===== config.mk =====
export PLATFORM = ihp-sg13g2
export DESIGN_NAME = frame_loader_flat
export DESIGN_NICKNAME = d
export VERILOG_FILES = /design/src/rtl/frame_loader_if.sv /design/src/rtl/frame_loader.sv /design/src/flat_wrapper.sv
export SDC_FILE = /design/constraint.sdc
export NUM_CORES = 1
export LEC_CHECK = 0
export BUFFER_PORTS_ARGS = -buffer_cell sg13g2_buf_2
export CAP_MARGIN = 15
export CORE_MARGIN = 30
export CORE_UTILIZATION = 55
export CTS_BUF_LIST = sg13g2_buf_4 sg13g2_buf_8 sg13g2_buf_16
export DETAILED_ROUTE_END_ITERATION = 10
export PLACE_DENSITY = 0.9
export SKIP_CTS_REPAIR_TIMING = 1
export SLEW_MARGIN = 5
export SYNTH_ARGS = -nofsm -noshare
export SYNTH_HDL_FRONTEND = slang
export SYNTH_SLANG_ARGS = --single-unit

===== constraint.sdc =====
create_clock -name clk -period 1.9 [get_ports clk]
set_clock_uncertainty 0.15 [all_clocks]
set_input_delay 0 -clock clk [delete_from_list [all_inputs] [get_ports clk]]
set_output_delay 0 -clock clk [all_outputs]
set_load 0.005 [all_outputs]

===== src/rtl/frame_loader_if.sv =====
// frame_loader_if: pixel-stream handshake plus image-memory write port.
//   sof, pix_valid, pix_data : pixel beat from the upstream source
//   pix_ready                : loader can take a beat
//   write_mem, x_addr,
//   y_addr, data_bit         : registered memory write (writeMem/xAddressIn/yAddressIn/dataIn)
// master = pixel source / memory side, slave = frame_loader.
interface frame_loader_if #(
    parameter int AW = 8
);
    logic          sof;
    logic          pix_valid;
    logic [7:0]    pix_data;
    logic          pix_ready;
    logic          write_mem;
    logic [AW-1:0] x_addr;
    logic [AW-1:0] y_addr;
    logic          data_bit;

    modport master (
        output sof, pix_valid, pix_data,
        input  pix_ready, write_mem, x_addr, y_addr, data_bit
    );

    modport slave (
        input  sof, pix_valid, pix_data,
        output pix_ready, write_mem, x_addr, y_addr, data_bit
    );
endinterface


===== src/rtl/frame_loader.sv =====
// frame_loader: binarises a raster pixel stream into the median-filter image
// memory, then holds start until the filter reports the whole image done.
//   clk, reset   : clock, synchronous active-high reset
//   bus          : frame_loader_if.slave (pixel stream in, memory write out)
//   bin_thresh   : pixel >= bin_thresh writes a 1
//   start        : filter run enable, high throughout RUN
//   filter_done  : fullImageDone from the filter, only honoured in RUN
//   busy         : loader not idle
//   sof_err      : sticky, sof arrived in the middle of a frame
//   frame_count  : completed frames, wrapping 16-bit count
module frame_loader #(
    parameter int IMG_W = 160,
    parameter int IMG_H = 120,
    parameter int AW    = 8
) (
    input  logic                clk,
    input  logic                reset,
    frame_loader_if.slave       bus,
    input  logic [7:0]          bin_thresh,
    output logic                start,
    input  logic                filter_done,
    output logic                busy,
    output logic                sof_err,
    output logic [15:0]         frame_count
);

    typedef enum logic [1:0] {IDLE, LOAD, ARM, RUN} state_t;

    localparam logic [AW-1:0] LAST_X = AW'(IMG_W - 1);
    localparam logic [AW-1:0] LAST_Y = AW'(IMG_H - 1);

    state_t        state, state_next;
    logic [AW-1:0] col, col_next;
    logic [AW-1:0] row, row_next;
    logic          ready, accept;
    logic          wr_en;
    logic [AW-1:0] wr_x, wr_y;
    logic          err_set, done;

    logic          write_mem_q, data_bit_q;
    logic [AW-1:0] x_addr_q, y_addr_q;

    // Held low during reset so no beat can be taken while the loader clears.
    assign ready  = ((state == IDLE) || (state == LOAD)) && !reset;
    assign accept = bus.pix_valid && ready;

    always_comb begin
        state_next = state;
        col_next   = col;
        row_next   = row;
        wr_en      = 1'b0;
        wr_x       = col;
        wr_y       = row;
        err_set    = 1'b0;
        done       = 1'b0;
        unique case (state)
            IDLE: begin
                if (accept && bus.sof) begin
                    wr_en      = 1'b1;
                    wr_x       = '0;
                    wr_y       = '0;
                    col_next   = AW'(1);
                    row_next   = '0;
                    state_next = LOAD;
                end
            end
            LOAD: begin
                if (accept) begin
                    wr_en = 1'b1;
                    if (bus.sof) begin
                        // Restart the frame in place: this beat becomes pixel (0,0).
                        err_set  = 1'b1;
                        wr_x     = '0;
                        wr_y     = '0;
                        col_next = AW'(1);
                        row_next = '0;
                    end else if (col == LAST_X) begin
                        col_next = '0;
                        if (row == LAST_Y) begin
                            row_next   = '0;
                            state_next = ARM;
                        end else begin
                            row_next = row + AW'(1);
                        end
                    end else begin
                        col_next = col + AW'(1);
                    end
                end
            end
            ARM: state_next = RUN;
            RUN: begin
                if (filter_done) begin
                    done       = 1'b1;
                    col_next   = '0;
                    row_next   = '0;
                    state_next = IDLE;
                end
            end
        endcase
    end

    always_ff @(posedge clk) begin
        if (reset) begin
            state       <= IDLE;
            col         <= '0;
            row         <= '0;
            write_mem_q <= 1'b0;
            x_addr_q    <= '0;
            y_addr_q    <= '0;
            data_bit_q  <= 1'b0;
            start       <= 1'b0;
            sof_err     <= 1'b0;
            frame_count <= '0;
        end else begin
            state       <= state_next;
            col         <= col_next;
            row         <= row_next;
            write_mem_q <= wr_en;
            if (wr_en) begin
                x_addr_q   <= wr_x;
                y_addr_q   <= wr_y;
                data_bit_q <= (bus.pix_data >= bin_thresh);
            end
            // ARM sits between the last write and start, so they never overlap.
            start <= (state_next == RUN);
            if (err_set) sof_err <= 1'b1;
            if (done) frame_count <= frame_count + 16'd1;
        end
    end

    assign bus.pix_ready = ready;
    assign bus.write_mem = write_mem_q;
    assign bus.x_addr    = x_addr_q;
    assign bus.y_addr    = y_addr_q;
    assign bus.data_bit  = data_bit_q;
    assign busy          = (state != IDLE);

endmodule


===== src/flat_wrapper.sv =====
// flat-port wrapper written by rule: the top's interface ports become plain ports
module frame_loader_flat 
#(
    parameter int IMG_W = 160,
    parameter int IMG_H = 120,
    parameter int AW    = 8
)
  (clk, reset, bin_thresh, start, filter_done, busy, sof_err, frame_count, bus_sof, bus_pix_valid, bus_pix_data, bus_pix_ready, bus_write_mem, bus_x_addr, bus_y_addr, bus_data_bit);
  frame_loader_if #(.AW(AW)) bus_i ();
  input  logic clk;
  input  logic reset;
  input  logic [7:0] bin_thresh;
  output logic start;
  input  logic filter_done;
  output logic busy;
  output logic sof_err;
  output logic [15:0] frame_count;
  input wire logic [$bits(bus_i.sof)-1:0] bus_sof;
  input wire logic [$bits(bus_i.pix_valid)-1:0] bus_pix_valid;
  input wire logic [$bits(bus_i.pix_data)-1:0] bus_pix_data;
  output wire logic [$bits(bus_i.pix_ready)-1:0] bus_pix_ready;
  output wire logic [$bits(bus_i.write_mem)-1:0] bus_write_mem;
  output wire logic [$bits(bus_i.x_addr)-1:0] bus_x_addr;
  output wire logic [$bits(bus_i.y_addr)-1:0] bus_y_addr;
  output wire logic [$bits(bus_i.data_bit)-1:0] bus_data_bit;
  assign bus_i.sof = bus_sof;
  assign bus_i.pix_valid = bus_pix_valid;
  assign bus_i.pix_data = bus_pix_data;
  assign bus_pix_ready = bus_i.pix_ready;
  assign bus_write_mem = bus_i.write_mem;
  assign bus_x_addr = bus_i.x_addr;
  assign bus_y_addr = bus_i.y_addr;
  assign bus_data_bit = bus_i.data_bit;
  frame_loader #(.IMG_W(IMG_W), .IMG_H(IMG_H), .AW(AW)) u_core (.clk(clk), .reset(reset), .bus(bus_i), .bin_thresh(bin_thresh), .start(start), .filter_done(filter_done), .busy(busy), .sof_err(sof_err), .frame_count(frame_count));
endmodule

===== ihp-sg13g2_excerpts/config.mk =====
# Excerpt of ihp-sg13g2/config.mk
# The design's config.mk overrides what is set with ?=.
export DONT_USE_CELLS += \
sg13g2_lgcp_1 \
sg13g2_sighold \
sg13g2_slgcp_1 \
sg13g2_dfrbp_2
export IO_PLACER_V ?= Metal2
export IO_PLACER_H ?= Metal3
export MIN_ROUTING_LAYER    ?= Metal2
export MAX_ROUTING_LAYER    ?= Metal5

===== ihp-sg13g2_excerpts/tech.lef =====
# Excerpt of ihp-sg13g2/lef/sg13g2_tech.lef
LAYER Metal1
  TYPE ROUTING ;
  DIRECTION HORIZONTAL ;
  PITCH 0.42 ;
  WIDTH 0.16 ;
END Metal1
LAYER Metal2
  TYPE ROUTING ;
  DIRECTION VERTICAL ;
  PITCH 0.48 ;
  WIDTH 0.20 ;
END Metal2
LAYER Metal3
  TYPE ROUTING ;
  DIRECTION HORIZONTAL ;
  PITCH 0.42 ;
  WIDTH 0.20 ;
END Metal3
LAYER Metal4
  TYPE ROUTING ;
  DIRECTION VERTICAL ;
  PITCH 0.48 ;
  WIDTH 0.20 ;
END Metal4
LAYER Metal5
  TYPE ROUTING ;
  DIRECTION HORIZONTAL ;
  PITCH 0.42 ;
  WIDTH 0.20 ;
END Metal5
# Excerpt of ihp-sg13g2/lef/sg13g2_stdcell.lef
SITE CoreSite
  CLASS CORE ;
  SIZE 0.48 BY 3.78 ;
END CoreSite

===== ihp-sg13g2_excerpts/setRC.tcl =====
# Excerpt of ihp-sg13g2/setRC.tcl
# Resistance in kohm and capacitance in pF, per um of wire. Final timing uses extracted values instead.
set_layer_rc -layer Metal2 -resistance 2.53519E-03 -capacitance 1.69121E-04
set_layer_rc -layer Metal3 -resistance 1.54329E-03 -capacitance 1.82832E-04
set_layer_rc -layer Metal4 -resistance 6.31424E-04 -capacitance 1.66454E-04
set_layer_rc -layer Metal5 -resistance 6.84051E-04 -capacitance 8.57431E-05
set_wire_rc -signal -resistance 2.07259E-03 -capacitance 1.73072E-04
set_wire_rc -clock -resistance 2.48603E-03 -capacitance 1.44812E-04

===== ihp-sg13g2_excerpts/cells.lib =====
/* Parts of the Liberty data used for synthesis and timing (excerpt, values as in the source).
   Cells: for some kinds of gate, the type with the most instances after synthesis of the first run.
   Some cells of the worst setup path after layout of the first run are included. Some of that
   path's arcs have their delay table, in full. The other tables are samples, cut to their first
   index points. Other cells, attributes and tables are omitted. */
/* ihp-sg13g2/lib/sg13g2_stdcell_typ_1p20V_25C.lib */
library (sg13g2_stdcell_typ_1p20V_25C) {
  delay_model : table_lookup;
  capacitive_load_unit (1,pf);
  leakage_power_unit : "1pW";
  time_unit : "1ns";
  voltage_unit : "1V";
  nom_temperature : 25;
  nom_voltage : 1.2;
  operating_conditions (sg13g2_stdcell_typ_1p20V_25C) {
    process : 1;
    temperature : 25;
    voltage : 1.2;
  }
  lu_table_template (TIMING_DELAY_7x7ds1) {
    variable_1 : input_net_transition;
    variable_2 : total_output_net_capacitance;
  }
  power_lut_template (passive_POWER_7x1ds1) {
    variable_1 : input_transition_time;
  }
  cell (sg13g2_a22oi_1) {
    area : 10.8486;
    cell_leakage_power : 138.865;
    pin (Y) {
      direction : "output";
      function : "!((A1*A2)+(B1*B2))";
    }
    pin (A1) {
      direction : "input";
      capacitance : 0.00310361;
    }
    pin (A2) {
      direction : "input";
      capacitance : 0.00309569;
    }
    pin (B1) {
      direction : "input";
      capacitance : 0.00303787;
    }
    pin (B2) {
      direction : "input";
      capacitance : 0.00301539;
    }
  }
  cell (sg13g2_buf_1) {
    area : 7.2576;
    pin (X) {
      direction : "output";
      function : "A";
      timing () {
        related_pin : "A";
        timing_sense : positive_unate;
        timing_type : combinational;
        cell_fall (TIMING_DELAY_7x7ds1) {
          index_1 ("0.0186, 0.0966, 0.174, 0.3294, 0.6408, 1.263, 2.5074");
          index_2 ("0.001, 0.0234, 0.039, 0.0648, 0.108, 0.18, 0.3");
          values ( \
            "0.0526983, 0.107891, 0.142774, 0.200168, 0.296146, 0.455843, 0.722237", \
            "0.0854813, 0.142136, 0.177085, 0.234525, 0.330515, 0.491617, 0.756459", \
            "0.105421, 0.163464, 0.198522, 0.256115, 0.352066, 0.511884, 0.778005", \
            "0.132725, 0.194589, 0.229552, 0.287209, 0.383192, 0.54323, 0.809102", \
            "0.16867, 0.237272, 0.27227, 0.32979, 0.425438, 0.585066, 0.851331", \
            "0.212305, 0.292907, 0.329177, 0.387075, 0.482603, 0.641712, 0.908017", \
            "0.262584, 0.362418, 0.402889, 0.463657, 0.559591, 0.719389, 0.985341" \
          );
        }
      }
    }
    pin (A) {
      direction : "input";
      capacitance : 0.00226339;
    }
  }
  cell (sg13g2_dfrbpq_1) {
    area : 48.9888;
    cell_leakage_power : 510.516;
    pin (Q) {
      direction : "output";
      function : "IQ";
    }
    pin (CLK) {
      direction : "input";
      capacitance : 0.00276968;
      internal_power () {
        rise_power (passive_POWER_7x1ds1) {
          index_1 ("0.0186, 0.0966, 0.174");
          values ( \
            "0.0110468, 0.0106605, 0.0106869" \
          );
        }
      }
    }
    pin (D) {
      direction : "input";
      capacitance : 0.00141962;
    }
    pin (RESET_B) {
      direction : "input";
      capacitance : 0.00508666;
    }
    ff (IQ,IQN) {
      clear : "RESET_B'";
      clocked_on : "CLK";
      next_state : "D";
    }
  }
  cell (sg13g2_nand2_1) {
    area : 7.2576;
    cell_leakage_power : 81.2456;
    pin (Y) {
      direction : "output";
      function : "!(A*B)";
    }
    pin (A) {
      direction : "input";
      capacitance : 0.00288593;
    }
    pin (B) {
      direction : "input";
      capacitance : 0.00297812;
    }
  }
  cell (sg13g2_nand3b_1) {
    area : 12.7008;
    pin (Y) {
      direction : "output";
      function : "!(!A_N*B*C)";
      timing () {
        related_pin : "C";
        timing_sense : negative_unate;
        timing_type : combinational;
        cell_rise (TIMING_DELAY_7x7ds1) {
          index_1 ("0.0186, 0.0966, 0.174, 0.3294, 0.6408, 1.263, 2.5074");
          index_2 ("0.001, 0.0234, 0.039, 0.0648, 0.108, 0.18, 0.3");
          values ( \
            "0.0315096, 0.0961214, 0.139659, 0.211355, 0.330994, 0.530291, 0.861954", \
            "0.0621269, 0.139847, 0.18431, 0.256023, 0.375759, 0.575435, 0.906548", \
            "0.0798479, 0.175476, 0.224255, 0.298282, 0.418232, 0.617284, 0.949049", \
            "0.103538, 0.231987, 0.292106, 0.377111, 0.504108, 0.705561, 1.03732", \
            "0.134111, 0.314845, 0.395351, 0.505231, 0.657139, 0.876721, 1.21638", \
            "0.169325, 0.422866, 0.53763, 0.686415, 0.888048, 1.15876, 1.54254", \
            "0.205154, 0.556267, 0.720519, 0.935841, 1.21424, 1.58237, 2.07152" \
          );
        }
      }
    }
    pin (A_N) {
      direction : "input";
      capacitance : 0.00222256;
    }
    pin (B) {
      direction : "input";
      capacitance : 0.00297309;
    }
    pin (C) {
      direction : "input";
      capacitance : 0.00298984;
    }
  }
  cell (sg13g2_nor2_1) {
    area : 7.2576;
    cell_leakage_power : 82.9235;
    pin (Y) {
      direction : "output";
      function : "!(A+B)";
    }
    pin (A) {
      direction : "input";
      capacitance : 0.00304068;
    }
    pin (B) {
      direction : "input";
      capacitance : 0.00291906;
    }
  }
  cell (sg13g2_or3_1) {
    area : 12.7008;
    pin (X) {
      direction : "output";
      function : "(A+B+C)";
      timing () {
        related_pin : "B";
        timing_sense : positive_unate;
        timing_type : combinational;
        cell_fall (TIMING_DELAY_7x7ds1) {
          index_1 ("0.0186, 0.0966, 0.174, 0.3294, 0.6408, 1.263, 2.5074");
          index_2 ("0.001, 0.0234, 0.039, 0.0648, 0.108, 0.18, 0.3");
          values ( \
            "0.128107, 0.203094, 0.240933, 0.300179, 0.396809, 0.556906, 0.823261", \
            "0.156272, 0.231527, 0.269774, 0.328907, 0.425563, 0.585704, 0.852069", \
            "0.177169, 0.254006, 0.292505, 0.351961, 0.448708, 0.608977, 0.87564", \
            "0.209146, 0.28931, 0.328312, 0.388304, 0.485781, 0.645965, 0.91237", \
            "0.253286, 0.340232, 0.380473, 0.440705, 0.538595, 0.699444, 0.966367", \
            "0.31122, 0.411361, 0.453286, 0.516435, 0.613602, 0.774322, 1.04102", \
            "0.38955, 0.50993, 0.557556, 0.623937, 0.725409, 0.886033, 1.15326" \
          );
        }
      }
    }
    pin (A) {
      direction : "input";
      capacitance : 0.00259423;
    }
    pin (B) {
      direction : "input";
      capacitance : 0.00252763;
    }
    pin (C) {
      direction : "input";
      capacitance : 0.00240308;
    }
  }
  cell (sg13g2_xnor2_1) {
    area : 14.5152;
    cell_leakage_power : 194.767;
    pin (Y) {
      direction : "output";
      function : "!(A^B)";
    }
    pin (A) {
      direction : "input";
      capacitance : 0.00562179;
    }
    pin (B) {
      direction : "input";
      capacitance : 0.00508831;
    }
  }
}

[After elaboration in Yosys (flattened, before gate mapping)]
Cells that the tools add are included.
W data, S select, Z words.
Cells by class
  add/subtract/negate cells: 3
  $lt $le $gt $ge: 1
  equal/unequal tests: 10
  mux-type cells: 34
  reductions and logical operators: 10
Operators with widths (number)
  $mux W8: 15
  $pmux W8 S3: 2
  $pmux W8 S2: 2
  $add A16 B1 Y16 const B: 1
  $add A8 B1 Y8 const B: 2
  $mux W2: 6
  $eq A8 B7 Y1 const B: 1
  $eq A8 B8 Y1 const B: 1
  $ge A8 B8 Y1: 1
  $pmux W2 S4: 1
  $reduce_and A4 Y1: 2
  $mux W1: 7
  $eq A2 B2 Y1 const B: 3
  $ne A2 B2 Y1 const B: 2
  $logic_and A1 B1 Y1: 3
  $ne A3 B3 Y1 const B: 1
  $reduce_bool A3 Y1: 1
  $eq A2 B1 Y1 const B: 1
  $logic_not A2 Y1: 1
  $ne A2 B1 Y1 const B: 1
  $pmux W1 S2: 1
  $reduce_bool A2 Y1: 1
  $logic_not A1 Y1: 1
  $logic_or A1 B1 Y1: 1
Word-level totals
  bits in registers: 54
  bits of input ports: 21

[Depth between registers and ports, before layout]
Gate-level depths: netlist of the first run.
  depth in word-level cells: 8
  mapped depth: 7
  mapped depth without buffers: 6

[Worst setup path before layout of the first run]
No wires, ideal clock.
  kind: reg2reg
  from: register u_core.state[1]
  to: register u_core.frame_count[15]
  setup time: 0.124 ns
  arrival time: 1.058 ns
  required time: 1.626 ns
  setup slack: 0.568 ns
  cell stages (with the launch flop): 7
  path buffers: 0
  clock period less this slack: 1.332 ns
  path through: dfrbpq_1 > and4_1 > and4_2 > nand4_1 > nor3_2 > xnor2_1 > nor2_1
Between the ends
  longest elaborated chain between the ends: 2
RTL lines
  start: declaration: line frame_loader.sv:32  | state_t state, state_next;
  start signal: assignment: line frame_loader.sv:115  | state <= state_next;
  $eq A2 B2 Y1: line frame_loader.sv:56  | unique case (state)
  $mux W1: line frame_loader.sv:56
  end signal: assignment: line frame_loader.sv:127  | if (done) frame_count <= frame_count + 16'd1;
  end: declaration: line frame_loader.sv:24  | output logic [15:0] frame_count
No other way between the ends.
A chain may end at the register's enable or synchronous reset.

[Final worst setup path of the first run]
  from: input port reset
  to: register u_core.data_bit_q (netlist: u_core.bus.data_bit)
Between the ends
  longest elaborated chain between the ends: 6
  elaborated cells on any way between the ends: 7
  classes of those cells: 3 x mux; 4 x reduce/logical
RTL lines
  start: declaration: line flat_wrapper.sv:11  | input logic reset;
  $logic_not A1 Y1: line frame_loader.sv:44  | assign ready = ((state == IDLE) || (state == LOAD)) && !reset;
  $logic_and A1 B1 Y1: line frame_loader.sv:44
  $logic_and A1 B1 Y1: line frame_loader.sv:45  | assign accept = bus.pix_valid && ready;
  $logic_and A1 B1 Y1: line frame_loader.sv:58  | if (accept && bus.sof) begin
  $mux W1: line frame_loader.sv:58
  $pmux W1 S2: line frame_loader.sv:56
  end signal: assignment: line frame_loader.sv:122  | data_bit_q <= (bus.pix_data >= bin_thresh);
  end: declaration: line frame_loader.sv:40  | logic write_mem_q, data_bit_q;
Several ways; a longest one is shown, not always the timed one.

[The excerpt's cells in the synthesized netlist of the first run]
Cells by type
  nor2_1: number 56, area 406.4 µm²
  dfrbpq_1: number 54, area 2645.4 µm²
  nand2_1: number 20, area 145.2 µm²
  a22oi_1: number 17, area 184.4 µm²
  xnor2_1: number 11, area 159.7 µm²
  nand3b_1: number 9, area 114.3 µm²
  buf_1: number 8, area 58.1 µm²
  or3_1: number 2, area 25.4 µm²
  types not in the excerpt (22): number 111, area 1119.5 µm²
  all cells: number 288, area 4858.3 µm²

[Worst setup path after layout of the first run, arc by arc]
Extracted parasitics: loads include the wires, and delays are computed at the effective capacitance, not at the whole load.
Start of the path
  kind: in2reg
  input arrival: 0.0000 ns
Arcs
  dlygate4sd3_1: timing arc A -> X, edge in and out fall -> fall, wire delay to the input 0.0001 ns, input transition 0.0001 ns, fanout 1, load 0.0034 pF, cell delay 0.3572 ns, output arrival 0.3572 ns
  buf_2: timing arc A -> X, edge in and out fall -> fall, wire delay to the input 0.0000 ns, input transition 0.0381 ns, fanout 7, load 0.0330 pF, cell delay 0.1130 ns, output arrival 0.4703 ns
  nand2b_1: timing arc A_N -> Y, edge in and out fall -> fall, wire delay to the input 0.0007 ns, input transition 0.0628 ns, fanout 5, load 0.0235 pF, cell delay 0.1773 ns, output arrival 0.6483 ns
  or3_1: timing arc B -> X, edge in and out fall -> fall, wire delay to the input 0.0002 ns, input transition 0.1436 ns, fanout 6, load 0.0250 pF, cell delay 0.2490 ns, output arrival 0.8975 ns
  buf_1: timing arc A -> X, edge in and out fall -> fall, wire delay to the input 0.0002 ns, input transition 0.0979 ns, fanout 6, load 0.0268 pF, cell delay 0.1498 ns, output arrival 1.0475 ns
  inv_1: timing arc A -> Y, edge in and out fall -> rise, wire delay to the input 0.0002 ns, input transition 0.0892 ns, fanout 4, load 0.0167 pF, cell delay 0.0977 ns, output arrival 1.1454 ns
  nand3_1: timing arc B -> Y, edge in and out rise -> fall, wire delay to the input 0.0002 ns, input transition 0.0861 ns, fanout 1, load 0.0057 pF, cell delay 0.1056 ns, output arrival 1.2511 ns
  dlygate4sd3_1: timing arc A -> X, edge in and out fall -> fall, wire delay to the input 0.0001 ns, input transition 0.0748 ns, fanout 1, load 0.0056 pF, cell delay 0.4059 ns, output arrival 1.6571 ns
  nand3b_1: timing arc C -> Y, edge in and out fall -> rise, wire delay to the input 0.0001 ns, input transition 0.0439 ns, fanout 1, load 0.0016 pF, cell delay 0.0434 ns, output arrival 1.7006 ns
At the end point
  arrival time: 1.7006 ns
  required time: 1.8623 ns
  setup slack: 0.1617 ns

==> results of run 1 <==
-- metal layers --
| layer | up-vias | track usage | wire (µm) |
|---|---|---|---|
| Metal5 | - | 0 | 0 |
| Metal4 | 0 | 0.001335 | 314 |
| Metal3 | 51 | 0.07008 | 3483 |
| Metal2 | 1024 | 0.1579 | 5808 |
| Metal1 | 1233 | - | - |
-- registers in the layout, summed over array words and instances, names as in the netlist --
| register | count |
|---|---|
| u_core.frame_count | 16 |
| u_core.bus.x_addr | 8 |
| u_core.state | 2 |
| u_core.row | 8 |
| u_core.sof_err | 1 |
| u_core.start | 1 |
| u_core.bus.y_addr | 8 |
| u_core.col | 8 |
| u_core.bus.data_bit | 1 |
| u_core.bus.write_mem | 1 |
-- cell type report --
type	count	area share
flip-flops and latches	54	0.4368
inverters	10	0.008987
repair buffers	81	0.1264
clock inverters	2	0.001797
multi-input cells	211	0.3397
clock buffers	9	0.02157
tie cells	54	0.06471
-- power groups by stage --
stage	clock network (mW)	logic, mW	registers, mW
after floorplan	0	0.0544	1.56
after global placement	0	0.0857	1.56
after detailed placement	0	0.0880	1.56
after CTS	0.418	0.0884	1.54
after global routing	0.455	0.110	1.54
final	0.408	0.0989	1.54
-- critical path, stage by stage --
cell and delay (ps):
dlygate4sd3_1 360, buf_2 110, nand2b_1 180, or3_1 250, buf_1 150, inv_1 100, nand3_1 110, dlygate4sd3_1 410
nand3b_1 40
-- path summary, 6_finish.rpt --
kind	endpoint	slack, ps	from
setup / recovery	u_core.bus.data_bit	160	reset
hold / removal	u_core.bus.data_bit	-40	bin_thresh[6]
setup reg to reg	u_core.bus.data_bit	250	u_core.state[1]
hold reg to reg	u_core.sof_err	140	u_core.sof_err
-- per-stage QoR --
| step | instances | power (mW) |
|---|---|---|
| 2_1_floorplan | 341 | 1.618 |
| 3_3_place_gp | 402 | 1.650 |
| 3_5_place_dp | 402 | 1.652 |
| 4_1_cts | 413 | 2.048 |
| 5_1_grt | 421 | 2.105 |
| 6_report | 421 | 2.049 |
-- cells in the mapped netlist, drive strengths merged, types with 4 or more instances --
cell / number
nor2: 56
dfrbpq: 54
nand2: 20
a21oi: 17
a22oi: 17
buf: 12
o21ai: 11
xnor2: 11
xor2: 11
and2: 10
inv: 10
nand2b: 9
nand3b: 9
nand3: 6
nor2b: 6
nor3: 5
and4: 4
nand4: 4
-- cells by family (layout without fill, tap and decap cells) --
family / count (synthesis) / in the layout / share of synthesized area
simple gates: 139 / 139 / 0.2521
flops: 54 / 54 / 0.5445
compound gates: 50 / 50 / 0.1056
xor+xnor: 22 / 22 / 0.06573
buf+inv: 22 / 102 / 0.03062
other cells: 1 / 54 / 0.001494
==> flow_metrics.env, run 1 <==
export IMPL_placed_cell_area_um2=5784
export IMPL_vias=2308
export IMPL_fill_cells=407
export IMPL_initial_utilization=0.5722
export IMPL_setup_viol=0
export IMPL_die_h_um=154.0
export IMPL_n_tap_cell=0
export IMPL_syn_area_um2=4859
export IMPL_grt_overflow_total=0
export IMPL_hold_viol=1
export IMPL_tns_ps=0
export IMPL_root_buffer="buf_4"
export IMPL_post_route_period_util=0.9149
export IMPL_cts_made_buffers=9
export IMPL_slew_headroom=0.8657
export IMPL_pwr_share_clk=0.199
export IMPL_cts_path_max_buffers=2
export IMPL_pre_cts_ws_ps=400.3
export IMPL_grt_pass1_wl_mm=14.60
export IMPL_final_cell_area_um2=6056
export IMPL_worstPathArrival_ps=1700
export IMPL_drc_errors=0
export IMPL_most_common_layout_cells="buf_2, nor2_1, dfrbpq_1, tiehi, nand2_1"
export IMPL_regArea_um2=2645
export IMPL_drive_above_1_share=0.1686
export IMPL_switching_share=0.1417
export IMPL_rsz0062_at_grt="no"
export IMPL_post_route_util=0.7132
export IMPL_p_leak_nw=180.0
export IMPL_die_w_um=154.0
export IMPL_ir_worst_vdd_mv=2.529
export IMPL_synthToLayoutAreaGrowth_pct=24.65
export IMPL_combPwrFrac=0.048
export IMPL_p_int_mw=1.758
export IMPL_status="finished, violations left"
export IMPL_via_per_inst=5.482
export IMPL_cp_start_kind="input port"
export IMPL_end_kind="register"
export IMPL_required_ps=1860
export IMPL_yosys_area_top_type="dfrbpq_1"
export IMPL_dp_final_hpwl_mm=7.777
export IMPL_clock_fmax_mhz=575.3
export IMPL_slew_viol_final=0
export IMPL_multi_input_area_um2=2058
export IMPL_holdCritPathClass="input port to register"
export IMPL_setup_slack_ps=161.7
export IMPL_worstMarginPinSlew_ps=336.7
export IMPL_rows=24
export IMPL_crit_path_max_fanout=7
export IMPL_avgSynthCellArea_um2=16.87
export IMPL_yosysSeqAreaShare=0.5445
export IMPL_pin_count=59
export IMPL_synth_top_area_frac=0.5445
export IMPL_drt_initial_drc_count=150
export IMPL_dieArea_um2=23710
export IMPL_whs_ps=-38.51
export IMPL_dr_pass1_iters=4
export IMPL_wl_mm=9.606
export IMPL_io_buffers=58
export IMPL_insertion_delay_ps=230
export IMPL_ys_types=30
export IMPL_cts_tree="done"
export IMPL_fin_nets=442
export IMPL_seq_power_share=0.753
export IMPL_htree_num_levels=3
export IMPL_yosysWarnings=1
export IMPL_synth_ff_type="dfrbpq_1"
export IMPL_diodes=0
export IMPL_violations="negative hold slack"
export IMPL_synth_area_top_cells="dfrbpq_1, nor2_1, a22oi_1, xnor2_1, xor2_1"
export IMPL_max_cap_violations=0
export IMPL_grt_use_total=0.05466
export IMPL_synth_seq_cells=54
export IMPL_whs_path_depth=5
export IMPL_drv_fanout=0
export IMPL_antenna_found_initial=0
export IMPL_period_needed_ps=1738
export IMPL_wl_per_cell_um=22.82
export IMPL_criticalPathCategory="input port to register"
export IMPL_clock_sinks=54
export IMPL_detail_route_antenna_nets=0
export IMPL_final_common_cell="buf_2"
export IMPL_grt_max_degree=9
export IMPL_syn_inst=288
export IMPL_rr_worst_depth=7
export IMPL_cts_clk_slew_worst_paths_ps=50
export IMPL_grt_pass1_vias=2237
export IMPL_core_area_um2=8491
export IMPL_p_per_area_nw_per_um2=338.3
export IMPL_gp_congestion=0.4885
export IMPL_p_sw_mw=0.2902
Note: power is estimated with default switching activity, not from simulation.
==> run 2: changes to the inputs <==
--- a/config.mk
+++ b/config.mk
@@ -5,6 +5,7 @@
 export SDC_FILE = /design/constraint.sdc
 export NUM_CORES = 1
 export LEC_CHECK = 0
+export ABC_AREA = 1
 export BUFFER_PORTS_ARGS = -buffer_cell sg13g2_buf_2
 export CAP_MARGIN = 15
 export CORE_MARGIN = 30
==> flow_metrics.env, run 2 <==
export IMPL_p_leak_nw=178.6
export IMPL_fill_cells=411
export IMPL_violations="negative hold slack"
export IMPL_period_needed_ps=1724
export IMPL_wl_mm=10.18
export IMPL_ir_worst_vdd_mv=3.752
export IMPL_rsz0062_at_grt="no"
export IMPL_p_sw_mw=0.3263
export IMPL_max_stage_delay_ps=220
export IMPL_syn_area_um2=4899
export IMPL_yosysWarnings=1
export IMPL_grt_pass1_wl_mm=15.47
export IMPL_clock_sinks=54
export IMPL_antenna_found_initial=0
export IMPL_diodes=0
export IMPL_syn_inst=329
export IMPL_whs_ps=-0.7512
export IMPL_slew_headroom=0.8562
export IMPL_cts_tree="done"
export IMPL_final_common_cell="buf_2"
export IMPL_post_route_util=0.7175
export IMPL_critPathSlowestCell="dfrbpq_1"
export IMPL_top_register="u_core.frame_count"
export IMPL_total_power_mw=2.106
export IMPL_hold_viol=1
export IMPL_grt_max_degree=9
export IMPL_initial_utilization=0.5740
export IMPL_htree_num_levels=3
export IMPL_slew_viol_final=0
export IMPL_synth_common_cells="nor2_1, dfrbpq_1, inv_1"
export IMPL_io_buffers=58
export IMPL_drive_above_1_share=0.1638
export IMPL_worstPathCellList="nand2_1, nor3_2, nand4_1, nor3_2, nand4_1, nor2_1, and2_1, nor2_1, nor3_1"
export IMPL_required_ps=1860
export IMPL_synth_area_top_cells="dfrbpq_1, nor2_1, nand2_1, inv_1, a21oi_1"
export IMPL_avgSynthCellArea_um2=14.89
export IMPL_insertion_delay_ps=230
export IMPL_drc_errors=0
export IMPL_largest_register_ffs=16
export IMPL_synth_most_common_cell="nor2_1"
export IMPL_combPwrFrac=0.061
export IMPL_grt_use_total=0.05760
export IMPL_setup_slack_ps=176.0
export IMPL_placed_cells=444
export IMPL_gp_congestion=0.5599
export IMPL_clock_fmax_mhz=580.0
export IMPL_crit_path_max_fanout=4
export IMPL_yosysSeqAreaShare=0.5401
export IMPL_criticalPathCategory="register to register"
export IMPL_regArea_um2=2645
export IMPL_cp_start_kind="register"
export IMPL_setup_viol=0
export IMPL_synth_seq_cells=54
export IMPL_most_common_layout_cells="buf_2, nor2_1, dfrbpq_1, tiehi, inv_1"
export IMPL_grt_overflow_total=0
export IMPL_crit_family="simple AND/OR/NAND/NOR gates"
export IMPL_core_area_um2=8535
export IMPL_final_cell_area_um2=6124
export IMPL_detail_route_antenna_nets=0
export IMPL_die_h_um=154.4
export IMPL_drv_fanout=0
export IMPL_grt_pass1_vias=2462
export IMPL_multi_input_area_um2=1920
export IMPL_post_route_period_util=0.9074
export IMPL_fin_cells=464
export IMPL_fin_nets=485
export IMPL_pin_count=59
export IMPL_placed_cell_area_um2=5835
export IMPL_wl_per_cell_um=21.93
export IMPL_tns_ps=0
export IMPL_synthToLayoutAreaGrowth_pct=25.00
export IMPL_vias=2496
export IMPL_ys_types=26
export IMPL_die_w_um=154.4
export IMPL_synth_top_area_frac=0.5401
export IMPL_cts_made_buffers=9
export IMPL_p_per_area_nw_per_um2=344.0
export IMPL_seq_power_share=0.741
export IMPL_switching_share=0.1549
export IMPL_cts_path_max_buffers=2
export IMPL_worstPathArrival_ps=1680
export IMPL_rows=24
export IMPL_status="finished, violations left"
export IMPL_root_buffer="buf_4"
export IMPL_n_tap_cell=0
export IMPL_end_kind="register"
export IMPL_drt_initial_drc_count=113
export IMPL_max_cap_violations=0
export IMPL_cts_clk_slew_worst_paths_ps=50
export IMPL_dieArea_um2=23830
export IMPL_worstMarginPinSlew_ps=360.6
export IMPL_cp_num_buf_inv=0
export IMPL_pwr_share_clk=0.197
export IMPL_synth_ff_type="dfrbpq_1"
export IMPL_yosys_area_top_type="dfrbpq_1"
export IMPL_p_int_mw=1.780
export IMPL_dp_final_hpwl_mm=8.326
export IMPL_dr_pass1_iters=4
export IMPL_via_per_inst=5.379
export IMPL_holdCritPathClass="input port to register"
export IMPL_pre_cts_ws_ps=227.0
run 2: cell count changes in the layout (fill, tap and decap cells not counted), moves of 9 or more:
cell	previous run	this run
inv_1	12	49
nand2_1	20	38
nor3_1	4	22
xor2_1	11	2
a21oi_1	16	27
nand3b_1	9	0
run 2: worst register-to-register path, stage by stage, from the launching register on:
cell and delay, ps:
dfrbpq_1 220, nand2_1 140, nor3_2 100, nand4_1 190, nor3_2 170, nand4_1 220
nor2_1 170, and2_1 140, nor2_1 40, nor3_1 70
run 2: power groups by stage:
stage | Combinational, mW | Sequential (mW) | Clock, mW
finish | 0.129 | 1.56 | 0.416
global route | 0.144 | 1.56 | 0.464
CTS | 0.113 | 1.56 | 0.428
detailed placement | 0.113 | 1.58 | 0
global placement | 0.108 | 1.58 | 0
floorplan | 0.0730 | 1.58 | 0
run 2: layout make-up:
class / count / area share
Sequential cell: 54 / 0.4320
Multi-Input combinational cell: 218 / 0.3135
Timing Repair Buffer: 80 / 0.1256
Tie cell: 54 / 0.06400
Inverter: 47 / 0.04178
Clock buffer: 9 / 0.02133
Clock inverter: 2 / 0.001778
run 2: final timing paths:
check	startpoint	endpoint	slack, ps	cells after the start
setup / recovery	u_core.frame_count[0]	u_core.frame_count[13]	180	9
hold / removal	bus_pix_valid	u_core.sof_err	-0.8	5
setup reg to reg	u_core.frame_count[0]	u_core.frame_count[13]	180	9
hold reg to reg	u_core.bus.y_addr[5]	u_core.bus.y_addr[5]	150	2
run 2: kinds of logic (layout without fill, tap and decap cells):
group                     count (synthesis)  after routing  share of synthesized area
AOI/OAI and AO/OA                        65             65                     0.1276
buffers and inverters                    56            138                    0.06668
xor gates and xnor gates                  5              5                    0.01482
and+or+nand+nor                         148            148                     0.2493
other                                     1             54                   0.001482
DFF                                      54             54                     0.5401
run 2: metal layers:
metal   track usage  vias up  wire (µm)
Metal5            0        -          0
Metal4            0        0        361
Metal2       0.1421     1094       5210
Metal1            -     1336          -
Metal3      0.09366       66       4605
==> run 3: changes to the inputs <==
--- a/config.mk
+++ b/config.mk
@@ -6,7 +6,7 @@
 export NUM_CORES = 1
 export LEC_CHECK = 0
 export ABC_AREA = 1
-export BUFFER_PORTS_ARGS = -buffer_cell sg13g2_buf_2
+export BUFFER_PORTS_ARGS = -buffer_cell sg13g2_buf_4
 export CAP_MARGIN = 15
 export CORE_MARGIN = 30
 export CORE_UTILIZATION = 55
==> flow_metrics.env, run 3 (same netlist as run 2, synthesis figures left out) <==
export IMPL_status="finished clean"
export IMPL_grt_pass1_wl_mm=15.88
export IMPL_htree_num_levels=3
export IMPL_worstPathCellList="nand2_1, nor3_2, nand4_1, nor3_2, nand4_1, nor3_2, nand2_1, nand2b_1, nor2b_2"
export IMPL_p_per_area_nw_per_um2=328.1
export IMPL_total_power_mw=2.115
export IMPL_core_area_um2=8535
export IMPL_drt_initial_drc_count=178
export IMPL_clock_fmax_mhz=576.4
export IMPL_required_ps=1870
export IMPL_worstMarginPinSlew_ps=396.4
export IMPL_cts_made_buffers=9
export IMPL_rows=24
export IMPL_placed_cells=445
export IMPL_placed_cell_area_um2=6158
export IMPL_setup_viol=0
export IMPL_diodes=0
export IMPL_n_tap_cell=0
export IMPL_ir_worst_vdd_mv=2.559
export IMPL_fill_cells=375
export IMPL_clock_sinks=54
export IMPL_die_h_um=154.4
export IMPL_grt_max_degree=9
export IMPL_cp_num_buf_inv=0
export IMPL_hold_viol=0
export IMPL_insertion_delay_ps=240
export IMPL_max_stage_delay_ps=230
export IMPL_worstPathArrival_ps=1710
export IMPL_seq_power_share=0.739
export IMPL_wl_per_cell_um=22.27
export IMPL_p_int_mw=1.791
export IMPL_fin_nets=486
export IMPL_slew_viol_final=0
export IMPL_critPathSlowestCell="dfrbpq_1"
export IMPL_drc_errors=0
export IMPL_max_cap_violations=0
export IMPL_crit_path_max_fanout=4
export IMPL_post_route_util=0.7553
export IMPL_p_leak_nw=170.8
export IMPL_end_kind="register"
export IMPL_vias=2556
export IMPL_die_w_um=154.4
export IMPL_final_common_cell="buf_4"
export IMPL_pin_count=59
export IMPL_initial_utilization=0.5740
export IMPL_drv_fanout=0
export IMPL_cpMostUsedCell="nor3_2"
export IMPL_cts_tree="done"
export IMPL_pwr_share_clk=0.195
export IMPL_p_sw_mw=0.3238
export IMPL_switching_share=0.1530
export IMPL_grt_use_total=0.05860
export IMPL_dieArea_um2=23830
export IMPL_combPwrFrac=0.067
export IMPL_cts_clk_slew_worst_paths_ps=50
export IMPL_drive_above_1_share=0.1634
export IMPL_wl_mm=10.36
export IMPL_fin_cells=465
export IMPL_gp_congestion=0.5563
export IMPL_dr_pass1_iters=5
export IMPL_slew_headroom=0.8419
export IMPL_io_buffers=58
export IMPL_post_route_period_util=0.9131
export IMPL_root_buffer="buf_4"
export IMPL_crit_family="simple AND/OR/NAND/NOR gates"
export IMPL_final_cell_area_um2=6447
export IMPL_holdCritPathClass="input port to register"
export IMPL_period_needed_ps=1735
export IMPL_synthToLayoutAreaGrowth_pct=31.59
export IMPL_grt_overflow_total=0
export IMPL_criticalPathCategory="register to register"
export IMPL_via_per_inst=5.497
export IMPL_detail_route_antenna_nets=0
export IMPL_dp_final_hpwl_mm=8.327
export IMPL_grt_pass1_vias=2580
export IMPL_antenna_found_initial=0
export IMPL_most_common_layout_cells="buf_4, nor2_1, dfrbpq_1, tiehi, inv_1"
export IMPL_largest_register_ffs=16
export IMPL_top_register="u_core.frame_count"
export IMPL_cp_start_kind="register"
export IMPL_cts_path_max_buffers=2
## run 3: cell types whose count changed in the layout (fill, tap and decap cells not counted)
cell and change:
buf_2 -58, buf_4 +58, buf_1 +1
## run 3: final timing paths
kind | from | end | slack, ps | cells past startpoint
setup / recovery | u_core.frame_count[0] | u_core.frame_count[15] | 170 | 9
hold / removal | bus_pix_valid | u_core.bus.write_mem | 9 | 5
setup reg to reg | u_core.frame_count[0] | u_core.frame_count[15] | 170 | 9
hold reg to reg | u_core.col[1] | u_core.col[1] | 160 | 2
## run 3: power groups by stage
stage / Combinational, mW / Sequential, mW / Clock, mW
floorplan: 0.0730 / 1.58 / 0
finish: 0.141 / 1.56 / 0.412
detailed placement: 0.124 / 1.58 / 0
global placement: 0.120 / 1.58 / 0
CTS: 0.125 / 1.56 / 0.421
global route: 0.156 / 1.56 / 0.457
## run 3: stage by stage
step | worst slack [ps] | hold WS, ps | setup TNS (ps)
6_report | 165.1 | 8.946 | 0
3_5_place_dp | 188.3 | 23.98 | 0
4_1_cts | 190.9 | -231.9 | 0
5_1_grt | -2.246 | 2.913 | -2.478
3_3_place_gp | 331.8 | 24.22 | 0
2_1_floorplan | 439.8 | -119.1 | 0
## run 3: area by class of cell
cell class	instances	area, µm²	area share
clock buffer	9	130.6	0.02026
tie	54	391.9	0.06079
timing repair buffer	81	1092	0.1694
multi-input combinational	218	1920	0.2978
sequential	54	2645	0.4104
inverter	47	255.8	0.03968
clock inverter	2	10.89	0.001689
## run 3: tightest hold or removal path, delay by kind of cell
family                 cells  cell delay (ps)
buffers and inverters      2              110
and+or+nand+nor            3              240
## run 3: routing by layer
| metal | routed length, µm | vias up | global-route usage | part of all wire |
|---|---|---|---|---|
| Metal1 | - | 1340 | - | - |
| Metal2 | 5220 | 1130 | 0.1419 | 0.50 |
| Metal3 | 4743 | 84 | 0.09689 | 0.46 |
| Metal4 | 391 | 2 | 0.0005698 | 0.038 |
| Metal5 | 2 | - | 0 | 0.00019 |
